--- src/rtl/mext_pkg.sv ---
// mext_pkg: shared types and constants for the RV32M execute unit.
//   mext_op_t    - operation code, encoded as the RV32M funct3 field
//   mext_state_t - control FSM states of mext_unit
//   mext_abs     - two's complement magnitude of a 32-bit value
package mext_pkg;

    typedef enum logic [2:0] {
        OP_MUL    = 3'd0,
        OP_MULH   = 3'd1,
        OP_MULHSU = 3'd2,
        OP_MULHU  = 3'd3,
        OP_DIV    = 3'd4,
        OP_DIVU   = 3'd5,
        OP_REM    = 3'd6,
        OP_REMU   = 3'd7
    } mext_op_t;

    typedef enum logic [2:0] {
        ST_IDLE,
        ST_MUL1,
        ST_DIV_KICK,
        ST_DIV_WAIT,
        ST_DONE
    } mext_state_t;

    localparam logic [31:0] MEXT_INT_MIN  = 32'h8000_0000;
    localparam logic [31:0] MEXT_ALL_ONES = 32'hFFFF_FFFF;

    function automatic logic [31:0] mext_abs(input logic [31:0] x);
        return x[31] ? (~x + 32'd1) : x;
    endfunction

endpackage

--- src/rtl/div.sv ---
// div: iterative radix-2 restoring divider, one quotient bit per cycle.
//   clk, reset          - clock, synchronous active-high reset
//   kick                - start a division (taken only while ready=1)
//   unsigned_flag       - 1: operands unsigned, 0: two's complement
//   dividend, divisor   - operands, sampled on the kick edge
//   quotient, remainder - results, valid while ready=1 after a run
//   ready               - idle; drops on the edge after kick, returns 32 edges later
//   ready_pre           - ready will rise on the next edge
module div (
    input  logic        clk,
    input  logic        reset,
    input  logic        kick,
    input  logic        unsigned_flag,
    input  logic [31:0] dividend,
    input  logic [31:0] divisor,
    output logic [31:0] quotient,
    output logic [31:0] remainder,
    output logic        ready,
    output logic        ready_pre
);

    logic        r_busy;
    logic [4:0]  r_cnt;
    logic [31:0] r_quo;
    logic [31:0] r_rem;
    logic [31:0] r_den;
    logic        r_neg_q;
    logic        r_neg_r;

    logic        w_dvd_neg;
    logic        w_dvs_neg;
    logic [32:0] w_shift;
    logic [33:0] w_diff;

    assign w_dvd_neg = !unsigned_flag && dividend[31];
    assign w_dvs_neg = !unsigned_flag && divisor[31];

    // Partial remainder shifted left with the next dividend bit; bit 33 of the
    // difference is the borrow that decides the quotient bit.
    assign w_shift = {r_rem, r_quo[31]};
    assign w_diff  = {1'b0, w_shift} - {2'b00, r_den};

    always_ff @(posedge clk) begin
        if (reset) begin
            r_busy  <= 1'b0;
            r_cnt   <= 5'd0;
            r_quo   <= 32'd0;
            r_rem   <= 32'd0;
            r_den   <= 32'd0;
            r_neg_q <= 1'b0;
            r_neg_r <= 1'b0;
        end else if (kick && !r_busy) begin
            r_busy  <= 1'b1;
            r_cnt   <= 5'd0;
            r_quo   <= w_dvd_neg ? (~dividend + 32'd1) : dividend;
            r_rem   <= 32'd0;
            r_den   <= w_dvs_neg ? (~divisor + 32'd1) : divisor;
            r_neg_q <= w_dvd_neg ^ w_dvs_neg;
            r_neg_r <= w_dvd_neg;
        end else if (r_busy) begin
            r_rem <= w_diff[33] ? w_shift[31:0] : w_diff[31:0];
            r_quo <= {r_quo[30:0], ~w_diff[33]};
            r_cnt <= r_cnt + 5'd1;
            if (r_cnt == 5'd31) begin
                r_busy <= 1'b0;
            end
        end
    end

    assign quotient  = r_neg_q ? (~r_quo + 32'd1) : r_quo;
    assign remainder = r_neg_r ? (~r_rem + 32'd1) : r_rem;
    assign ready     = !r_busy;
    assign ready_pre = r_busy && (r_cnt == 5'd31);

endmodule

--- src/rtl/mext_unit.sv ---
// mext_unit: multi-cycle RV32M execute unit (MUL*/DIV*/REM*), one op in flight.
//   clk, reset                 - clock, synchronous active-high reset
//   in_valid / in_ready        - request handshake; in_ready only in IDLE
//   in_op, in_rs1, in_rs2      - operation and operands
//   in_tag                     - opaque tag returned with the result
//   out_valid / out_ready      - result handshake; result held until taken
//   out_result, out_tag        - registered result and its tag
// Multiplies take MUL1 then DONE; divides run the div core on magnitudes and
// fix the signs here. Divide-by-zero and INT_MIN/-1 bypass the core.
module mext_unit
    import mext_pkg::*;
#(
    parameter int unsigned TAG_W = 5
) (
    input  logic             clk,
    input  logic             reset,
    input  logic             in_valid,
    output logic             in_ready,
    input  mext_op_t         in_op,
    input  logic [31:0]      in_rs1,
    input  logic [31:0]      in_rs2,
    input  logic [TAG_W-1:0] in_tag,
    output logic             out_valid,
    input  logic             out_ready,
    output logic [31:0]      out_result,
    output logic [TAG_W-1:0] out_tag
);

    mext_state_t      r_state;
    mext_op_t         r_op;
    logic [31:0]      r_rs1;
    logic [31:0]      r_rs2;
    logic             r_kick;
    logic             r_out_valid;
    logic [31:0]      r_out_result;
    logic [TAG_W-1:0] r_out_tag;

    logic               w_in_mul;
    logic               w_in_div;
    logic               w_in_sdiv;
    logic               w_sdiv;
    logic signed [32:0] w_mul_a;
    logic signed [32:0] w_mul_b;
    logic signed [63:0] w_prod;
    logic [31:0]        w_div_a;
    logic [31:0]        w_div_b;
    logic [31:0]        w_div_q;
    logic [31:0]        w_div_r;
    logic               w_div_ready;
    logic               w_neg_q;
    logic               w_neg_r;

    assign w_in_mul  = !in_op[2];
    assign w_in_div  = (in_op == OP_DIV) || (in_op == OP_DIVU);
    assign w_in_sdiv = (in_op == OP_DIV) || (in_op == OP_REM);
    assign w_sdiv    = (r_op == OP_DIV) || (r_op == OP_REM);

    // 33-bit operands: the extra bit is the sign for signed sources and 0 otherwise,
    // so one signed multiplier covers all four variants. Only 64 product bits matter.
    assign w_mul_a = {((r_op == OP_MULH) || (r_op == OP_MULHSU)) & r_rs1[31], r_rs1};
    assign w_mul_b = {(r_op == OP_MULH) & r_rs2[31], r_rs2};
    assign w_prod  = 64'(w_mul_a) * 64'(w_mul_b);

    assign w_div_a = w_sdiv ? mext_abs(r_rs1) : r_rs1;
    assign w_div_b = w_sdiv ? mext_abs(r_rs2) : r_rs2;
    assign w_neg_q = w_sdiv && (r_rs1[31] ^ r_rs2[31]);
    assign w_neg_r = w_sdiv && r_rs1[31];

    div u_div (
        .clk          (clk),
        .reset        (reset),
        .kick         (r_kick),
        .unsigned_flag(1'b1),
        .dividend     (w_div_a),
        .divisor      (w_div_b),
        .quotient     (w_div_q),
        .remainder    (w_div_r),
        .ready        (w_div_ready),
        .ready_pre    ()
    );

    always_ff @(posedge clk) begin
        if (reset) begin
            r_state      <= ST_IDLE;
            r_op         <= OP_MUL;
            r_rs1        <= 32'd0;
            r_rs2        <= 32'd0;
            r_kick       <= 1'b0;
            r_out_valid  <= 1'b0;
            r_out_result <= 32'd0;
            r_out_tag    <= '0;
        end else begin
            r_kick <= 1'b0;
            unique case (r_state)
                ST_IDLE: begin
                    if (in_valid) begin
                        r_op      <= in_op;
                        r_rs1     <= in_rs1;
                        r_rs2     <= in_rs2;
                        r_out_tag <= in_tag;
                        if (w_in_mul) begin
                            r_state <= ST_MUL1;
                        end else if (in_rs2 == 32'd0) begin
                            r_out_result <= w_in_div ? MEXT_ALL_ONES : in_rs1;
                            r_out_valid  <= 1'b1;
                            r_state      <= ST_DONE;
                        end else if (w_in_sdiv && (in_rs1 == MEXT_INT_MIN) &&
                                     (in_rs2 == MEXT_ALL_ONES)) begin
                            r_out_result <= (in_op == OP_DIV) ? MEXT_INT_MIN : 32'd0;
                            r_out_valid  <= 1'b1;
                            r_state      <= ST_DONE;
                        end else begin
                            r_kick  <= 1'b1;
                            r_state <= ST_DIV_KICK;
                        end
                    end
                end
                ST_MUL1: begin
                    r_out_result <= (r_op == OP_MUL) ? w_prod[31:0] : w_prod[63:32];
                    r_out_valid  <= 1'b1;
                    r_state      <= ST_DONE;
                end
                // The core samples kick on the edge leaving this state, so its ready
                // is only trustworthy from DIV_WAIT onwards.
                ST_DIV_KICK: begin
                    r_state <= ST_DIV_WAIT;
                end
                ST_DIV_WAIT: begin
                    if (w_div_ready) begin
                        if (r_op[1]) begin
                            r_out_result <= w_neg_r ? (~w_div_r + 32'd1) : w_div_r;
                        end else begin
                            r_out_result <= w_neg_q ? (~w_div_q + 32'd1) : w_div_q;
                        end
                        r_out_valid <= 1'b1;
                        r_state     <= ST_DONE;
                    end
                end
                ST_DONE: begin
                    if (out_ready) begin
                        r_out_valid <= 1'b0;
                        r_state     <= ST_IDLE;
                    end
                end
                default: begin
                    r_state <= ST_IDLE;
                end
            endcase
        end
    end

    assign in_ready   = (r_state == ST_IDLE) && !reset;
    assign out_valid  = r_out_valid;
    assign out_result = r_out_result;
    assign out_tag    = r_out_tag;

endmodule

--- config.mk ---
export PLATFORM = asap7
export DESIGN_NAME = mext_unit
export DESIGN_NICKNAME = d
export VERILOG_FILES = /design/src/rtl/mext_pkg.sv /design/src/rtl/div.sv /design/src/rtl/mext_unit.sv
export SDC_FILE = /design/constraint.sdc
export NUM_CORES = 2
export LEC_CHECK = 0
export BUFFER_PORTS_ARGS = -buffer_cell BUFx2_ASAP7_75t_R
export CAP_MARGIN = 10
export CORE_MARGIN = 3
export CORE_UTILIZATION = 58
export CORNER = TC
export CTS_BUF_LIST = BUFx4_ASAP7_75t_R BUFx8_ASAP7_75t_R
export CTS_CLUSTER_DIAMETER = 50
export DETAILED_ROUTE_END_ITERATION = 12
export PLACE_DENSITY = 0.74
export SETUP_SLACK_MARGIN = 5.0
export SYNTH_ARGS = -nofsm -noshare
export SYNTH_HDL_FRONTEND = slang
export SYNTH_SLANG_ARGS = --single-unit
--- constraint.sdc ---
# times in ps, capacitances in fF
create_clock -name clk -period 1584 [get_ports clk]
set_clock_uncertainty 15 [all_clocks]
set_input_delay 158.4 -clock clk [delete_from_list [all_inputs] [get_ports clk]]
set_output_delay 158.4 -clock clk [all_outputs]
set_load 2 [all_outputs]
# [Yosys cells after proc, flatten, opt, wreduce, memory -nomap -nowiden]
# Index checks and enable logic that the tools add are counted.
[classes] add_sub_neg=6 multipliers=1 div_mod_pow=0 magnitude_cmp=0 eq_ne=19 shifts=0 n_mux=37 n_bitwise=11 reduce_logical=24
[ops] op="two-way mux 32 bit" count=18
[ops] op="adder 32 x 1 -> 32 bit, second input constant" count=4
[ops] op="inverter 32 bit" count=4
[ops] op="case mux 32 bit (3 select lines)" count=1
[ops] op="equality test 32 bit, second input constant" count=2
[ops] op="multiplier 33 x 33 -> 64 bit" count=1
[ops] op="subtractor 33 x 32 -> 34 bit" count=1
[ops] op="zero test 32 bit" count=1
[ops] op="equality test 3 bit, second input constant" count=6
[ops] op="two-way mux 3 bit" count=6
[ops] op="case mux 3 bit (5 select lines)" count=1
[ops] op="two-way mux 1 bit" count=10
[ops] op="equality test 3 x 2 -> 1 bit, second input constant" count=3
[ops] op="inequality test 2 bit, second input constant" count=4
[ops] op="equality test 3 x 1 -> 1 bit, second input constant" count=2
[ops] op="logical AND 1 bit" count=6
[ops] op="zero test 3 bit" count=2
[ops] op="AND reduction 6 bit" count=1
[ops] op="adder 5 x 1 -> 5 bit, second input constant" count=1
[ops] op="equality test 5 bit, second input constant" count=1
[ops] op="AND reduction 5 bit" count=1
[ops] op="OR reduction 5 bit" count=1
[ops] op="logical OR 1 bit" count=4
[ops] op="inverter 1 bit" count=4
[ops] op="other kinds (11)" count=13
[totals] regBits=211 latchBits=0 mem_bits_rw=0 romBits=0 in_bits=76 out_inout_bits=39 word_cells=111 mem_count=0

# [Logic depth before layout (Yosys ltp)]
[logic_depth] ltp_word=9 depth_mapped=38 ltp_nobuf=33

# [By module]
# Synthesis repeated with hierarchy kept, for this count alone.
[unflattened] cells_unflattened=7812 area_unflattened_um2=833.160
[by_module_without_submodules] module="mext_unit" instances=1 cells_per_inst=6650 area_per_inst_um2=690.480 seq_area_each_um2=31.784
[by_module_without_submodules] module="div" instances=1 cells_per_inst=1162 area_per_inst_um2=142.680 seq_area_each_um2=30.326

# [Least setup slack after synthesis]
# OpenSTA, ideal clock, no wires.
[synth_timing] kind="register to register" from="reg r_rs1[1]" to="reg r_out_result[28], in the netlist out_result[28]" setup_time_ps=20.3 arrival_ps=1209.4 t_required_ps=1548.7 path_slack_ps=339.3 path_stages_with_launch=36 path_buffers=5 period_less_slack_ps=1244.7 path_cell_list="DFFHQNx1 BUFx2 BUFx2 BUFx2 BUFx2 BUFx2 NOR2x1 FAx1 INVx1 FAx1 INVx1 FAx1 FAx1 NAND2x1 OA22x2 OR2x2 AO221x1 FAx1 INVx1 AO21x1 OA222x2 OR3x1 FAx1 INVx1 MAJx2 MAJx2 OA21x2 OA21x2 OA21x2 OAI21x1 AO21x1 AO221x1 AO221x1 XOR2x2 AO221x1 AND3x1"
[synth_via] elab_chain_cells=3
[synth_rtl] item="start: declaration" line="mext_unit.sv:31" text="logic [31:0] r_rs1;"
[synth_rtl] item="start signal: assignment" line="mext_unit.sv:98" text="r_rs1 <= in_rs1;"
[synth_rtl] item="multiplier 33 x 33 -> 64 bit" line="mext_unit.sv:62" text="assign w_prod = 64'(w_mul_a) * 64'(w_mul_b);"
[synth_rtl] item="two-way mux 32 bit" line="mext_unit.sv:119" text="r_out_result <= (r_op == OP_MUL) ? w_prod[31:0] : w_prod[63:32];"
[synth_rtl] item="case mux 32 bit (3 select lines)" line="mext_unit.sv:94" text="unique case (r_state)"
[synth_rtl] item="end signal: assignment" line="mext_unit.sv:104" text="r_out_result <= w_in_div ? MEXT_ALL_ONES : in_rs1;"
[synth_rtl] item="end signal: assignment" line="mext_unit.sv:119"
[synth_rtl] item="end signal: assignment" line="mext_unit.sv:131" text="r_out_result <= w_neg_r ? (~w_div_r + 32'd1) : w_div_r;"
[synth_rtl] item="end: declaration" line="mext_unit.sv:35" text="logic [31:0] r_out_result;"
# Every way passes these cells.
# A chain may end at the register's enable or synchronous reset.

# [Worst setup path in the final report]
[layout_timing] from="reg r_rs2[2]" to="reg r_out_result[16], in the netlist out_result[16]"
[layout_via] elab_chain_cells=3
[layout_rtl] item="start: declaration" line="mext_unit.sv:32" text="logic [31:0] r_rs2;"
[layout_rtl] item="start signal: assignment" line="mext_unit.sv:99" text="r_rs2 <= in_rs2;"
[layout_rtl] item="multiplier 33 x 33 -> 64 bit" line="mext_unit.sv:62"
[layout_rtl] item="two-way mux 32 bit" line="mext_unit.sv:119"
[layout_rtl] item="case mux 32 bit (3 select lines)" line="mext_unit.sv:94"
# Every way passes these cells.

==> results.py <==
metrics = {
    "run_status": {
        "outcome": "complete, no violations",
    },
    "synth": {
        "async_reset_ff_share_pct": 0,
        "ys_warn_count": 1,
        "ys_types": 45,
        "yosys-top-cells-area": "FAx1 27%, NOR2x1 13%, INVx1 11%, DFFHQNx1 8.0%, XNOR2x2 6.6%",
        "ys_seq_elements": 211,
        "synth_top_cell_area_share_pct": 27.0,
        "syn_inst": 7255,
        "synthFlopType": "DFFHQNx1",
        "avgSynthCellArea_um2": 0.107,
        "synth.largest_area_cell": "FAx1",
        "synth_area_um2": 774,
        "synth_nets": 8353,
        "yosysSeqAreaShare_pct": 7.95,
        "synthTopCellsByCount": "1972 x INVx1, 1113 x NOR2x1, 1022 x FAx1, 427 x BUFx2, 316 x XNOR2x2",
        "yosys.cell_count.top_type": "INVx1",
    },
    "critical_path": {
        "worstPathMaxFanout": 40,
        "crit_slowest_cell": "DFFHQNx2",
        "slowest_delay_ps": 152,
        "worstSetupEndpointType": "flip-flop",
        "crit_path_frequent_cell": "FAx1",
        "cp-start-kind": "flip-flop",
        "arrival_ps": 1403,
        "cp.required_ps": 1655,
        "worstSetupPathType": "flip-flop to flip-flop",
    },
    "sta": {
        "rsz0062_at_grt": "no",
        "period_share_pct": 84.0,
        "fin_setup_tns_ps": 0,
        "setup_violations": 0,
        "worst_pin_slew_ps": 261,
        "slew_violations": 0,
        "slew_headroom_pct": 18.5,
        "fmax_mhz": 751,
        "min_period_ps": 1331,
        "hold_violations": 0,
    },
    "clock_network": {
        "postCtsHoldBufs": 0,
        "cts_resized": 0,
        "htreeDepth": 1,
        "clock-sinks": 211,
        "clk_pin_slew_worst_paths_ps": 16,
        "cts_root_buffer": "BUFx8",
        "insertion_delay_ps": 96,
        "cts_tree": "built",
        "cts_made_buffers": 29,
        "cts_setup_buffers": 0,
        "clockBufferDepth": 3,
    },
    "layout": {
        "multi_input_area_um2": 594,
        "ff_latch_area_um2": 62.5,
        "layout-drive-gt1-share_pct": 24.4,
        "nNetsFinal": 8156,
        "diodes": 0,
        "instances_no_fill": 7417,
        "fillers": 7062,
        "area.growth.synth_to_final_pct": 0.490,
    },
    "route": {
        "wl_m2_um": 6160,
        "wirelength_um": 20400,
        "postRouteAntennaNets": 0,
        "m3_length_um": 9940,
        "wl_per_cell_um": 2.75,
        "drc": 0,
        "vias_per_cell": 7.72,
        "drt_pre_antenna_iters": 6,
        "m4_length_um": 3800,
        "drtIter0Drc": 1509,
        "vias": 57300,
    },
    "power": {
        "p_leak_nw": 707,
        "power_mw": 4.28,
        "power_density_nw_per_um2": 5510,
        "peakVddDrop_mv": 3.48,
    },
    "placed_design": {
        "port_buffers": 114,
        "dpl.hpwl_um": 16500,
        "globalplace.congestion": 0.666,
        "dp_cells": 7363,
    },
    "floorplan": {
        "die_width_um": 42.5,
        "io_pins": 115,
        "start_util_pct": 58.7,
        "dieHeight_um": 42.5,
        "fp-row-count": 134,
        "die_area_um2": 1810,
        "fp.coreArea_um2": 1320,
    },
    "grt": {
        "grt_most_used_layer": "M2",
        "grt_max_degree": 76,
        "use_m3_pct": 27.3,
        "use_m4_pct": 5.27,
        "track_usage_pct": 13.4,
        "grt_overflow": 0,
        "m2_usage_pct": 30.6,
        "grt_pass1_wl_um": 30500,
        "grt_pass1_vias": 52500,
    },
    "job": {
        "cap_violations": 0,
    },
    "worst_hold_path": {
        "hp-class": "flip-flop to flip-flop",
    },
}
[cells by family after synthesis]
family | synth area share (%)
adders and majority gates | 29.2
DFF | 7.95
and+or+nand+nor | 23.6
buffers and inverters | 15.3
xor gates and xnor gates | 11.5
AOI/OAI and AO/OA | 12.5
[metrics by stage]
stage                     util, %  hold WS [ps]  instance area [µm²]  setup slack (ps)
after floorplan                 -          41.4                  774               339
after global placement       58.4          43.6                  770               296
after detailed placement     58.4          44.2                  770               278
after CTS                    59.0          44.3                  777               276
after global routing         59.0          47.1                  777               231
final                        59.0          43.5                  777               253
[where the power goes]
group | switching, mW | internal (mW)
clock | 0.0718 | 0.0821
sequential | 0.148 | 0.222
combinational | 2.22 | 1.53
total | 2.44 | 1.84
[worst max-delay path: cells and delay by family (launching register included)]
kind / cells / cell delay [ps]
simple gates: 6 / 202
compound gates: 9 / 298
buf+inv: 4 / 76
fa+ha+maj: 7 / 407
flops: 1 / 152
xor+xnor: 4 / 158
[registers in the layout (all words and copies together), names as in the netlist]
name          cells
r_rs2            32
u_div.r_quo      32
u_div.r_cnt       5
out_tag           5
r_rs1            32
out_result       32
out_valid         1
u_div.r_busy      1
r_op              3
r_kick            1
u_div.r_den      32
u_div.r_rem      32
r_state           3
[worst paths after layout]
path / start / endpoint / slack, ps / cells after the start
setup reg to reg: r_rs2[2] / out_result[16] / 253 / 30
hold / removal: out_result[12] / out_result[12] / 44 / 1
hold reg to reg: out_result[12] / out_result[12] / 44 / 1
setup / recovery: r_rs2[2] / out_result[16] / 253 / 30
[placed cells by master (no fill, tap or decap), types with 18 or more instances in the layout]
master,n
AND2x2,167
AND3x1,160
AND4x1,33
AO21x1,286
AO221x1,33
AO32x1,37
AOI211x1,18
AOI21x1,46
BUFx2,114
BUFx3,77
BUFx8,33
DFFHQNx1,147
DFFHQNx2,64
FAx1,1022
INVx1,1970
MAJx2,129
NAND2x1,201
NOR2x1,1113
OA211x2,185
OA21x2,161
OAI21x1,69
OR2x2,170
OR3x1,143
OR4x1,30
XNOR2x2,316
XOR2x2,231
[layer usage]
metal  part of all wire (%)  vias up
M1                        -    18900
M2                       30    32600
M3                       49     5403
M4                       19      382
M5                      2.5       25
M6                    0.098        0
M7                        0        -
[area by class of cell]
cell class | count | area share (%)
tap | 336 | 1.26
clock inverter | 13 | 0.128
multi-input combinational | 4636 | 76.4
timing repair buffer | 208 | 2.25
sequential | 211 | 8.03
inverter | 1972 | 11.1
clock buffer | 41 | 0.848
(Power assumes the default switching activity.)
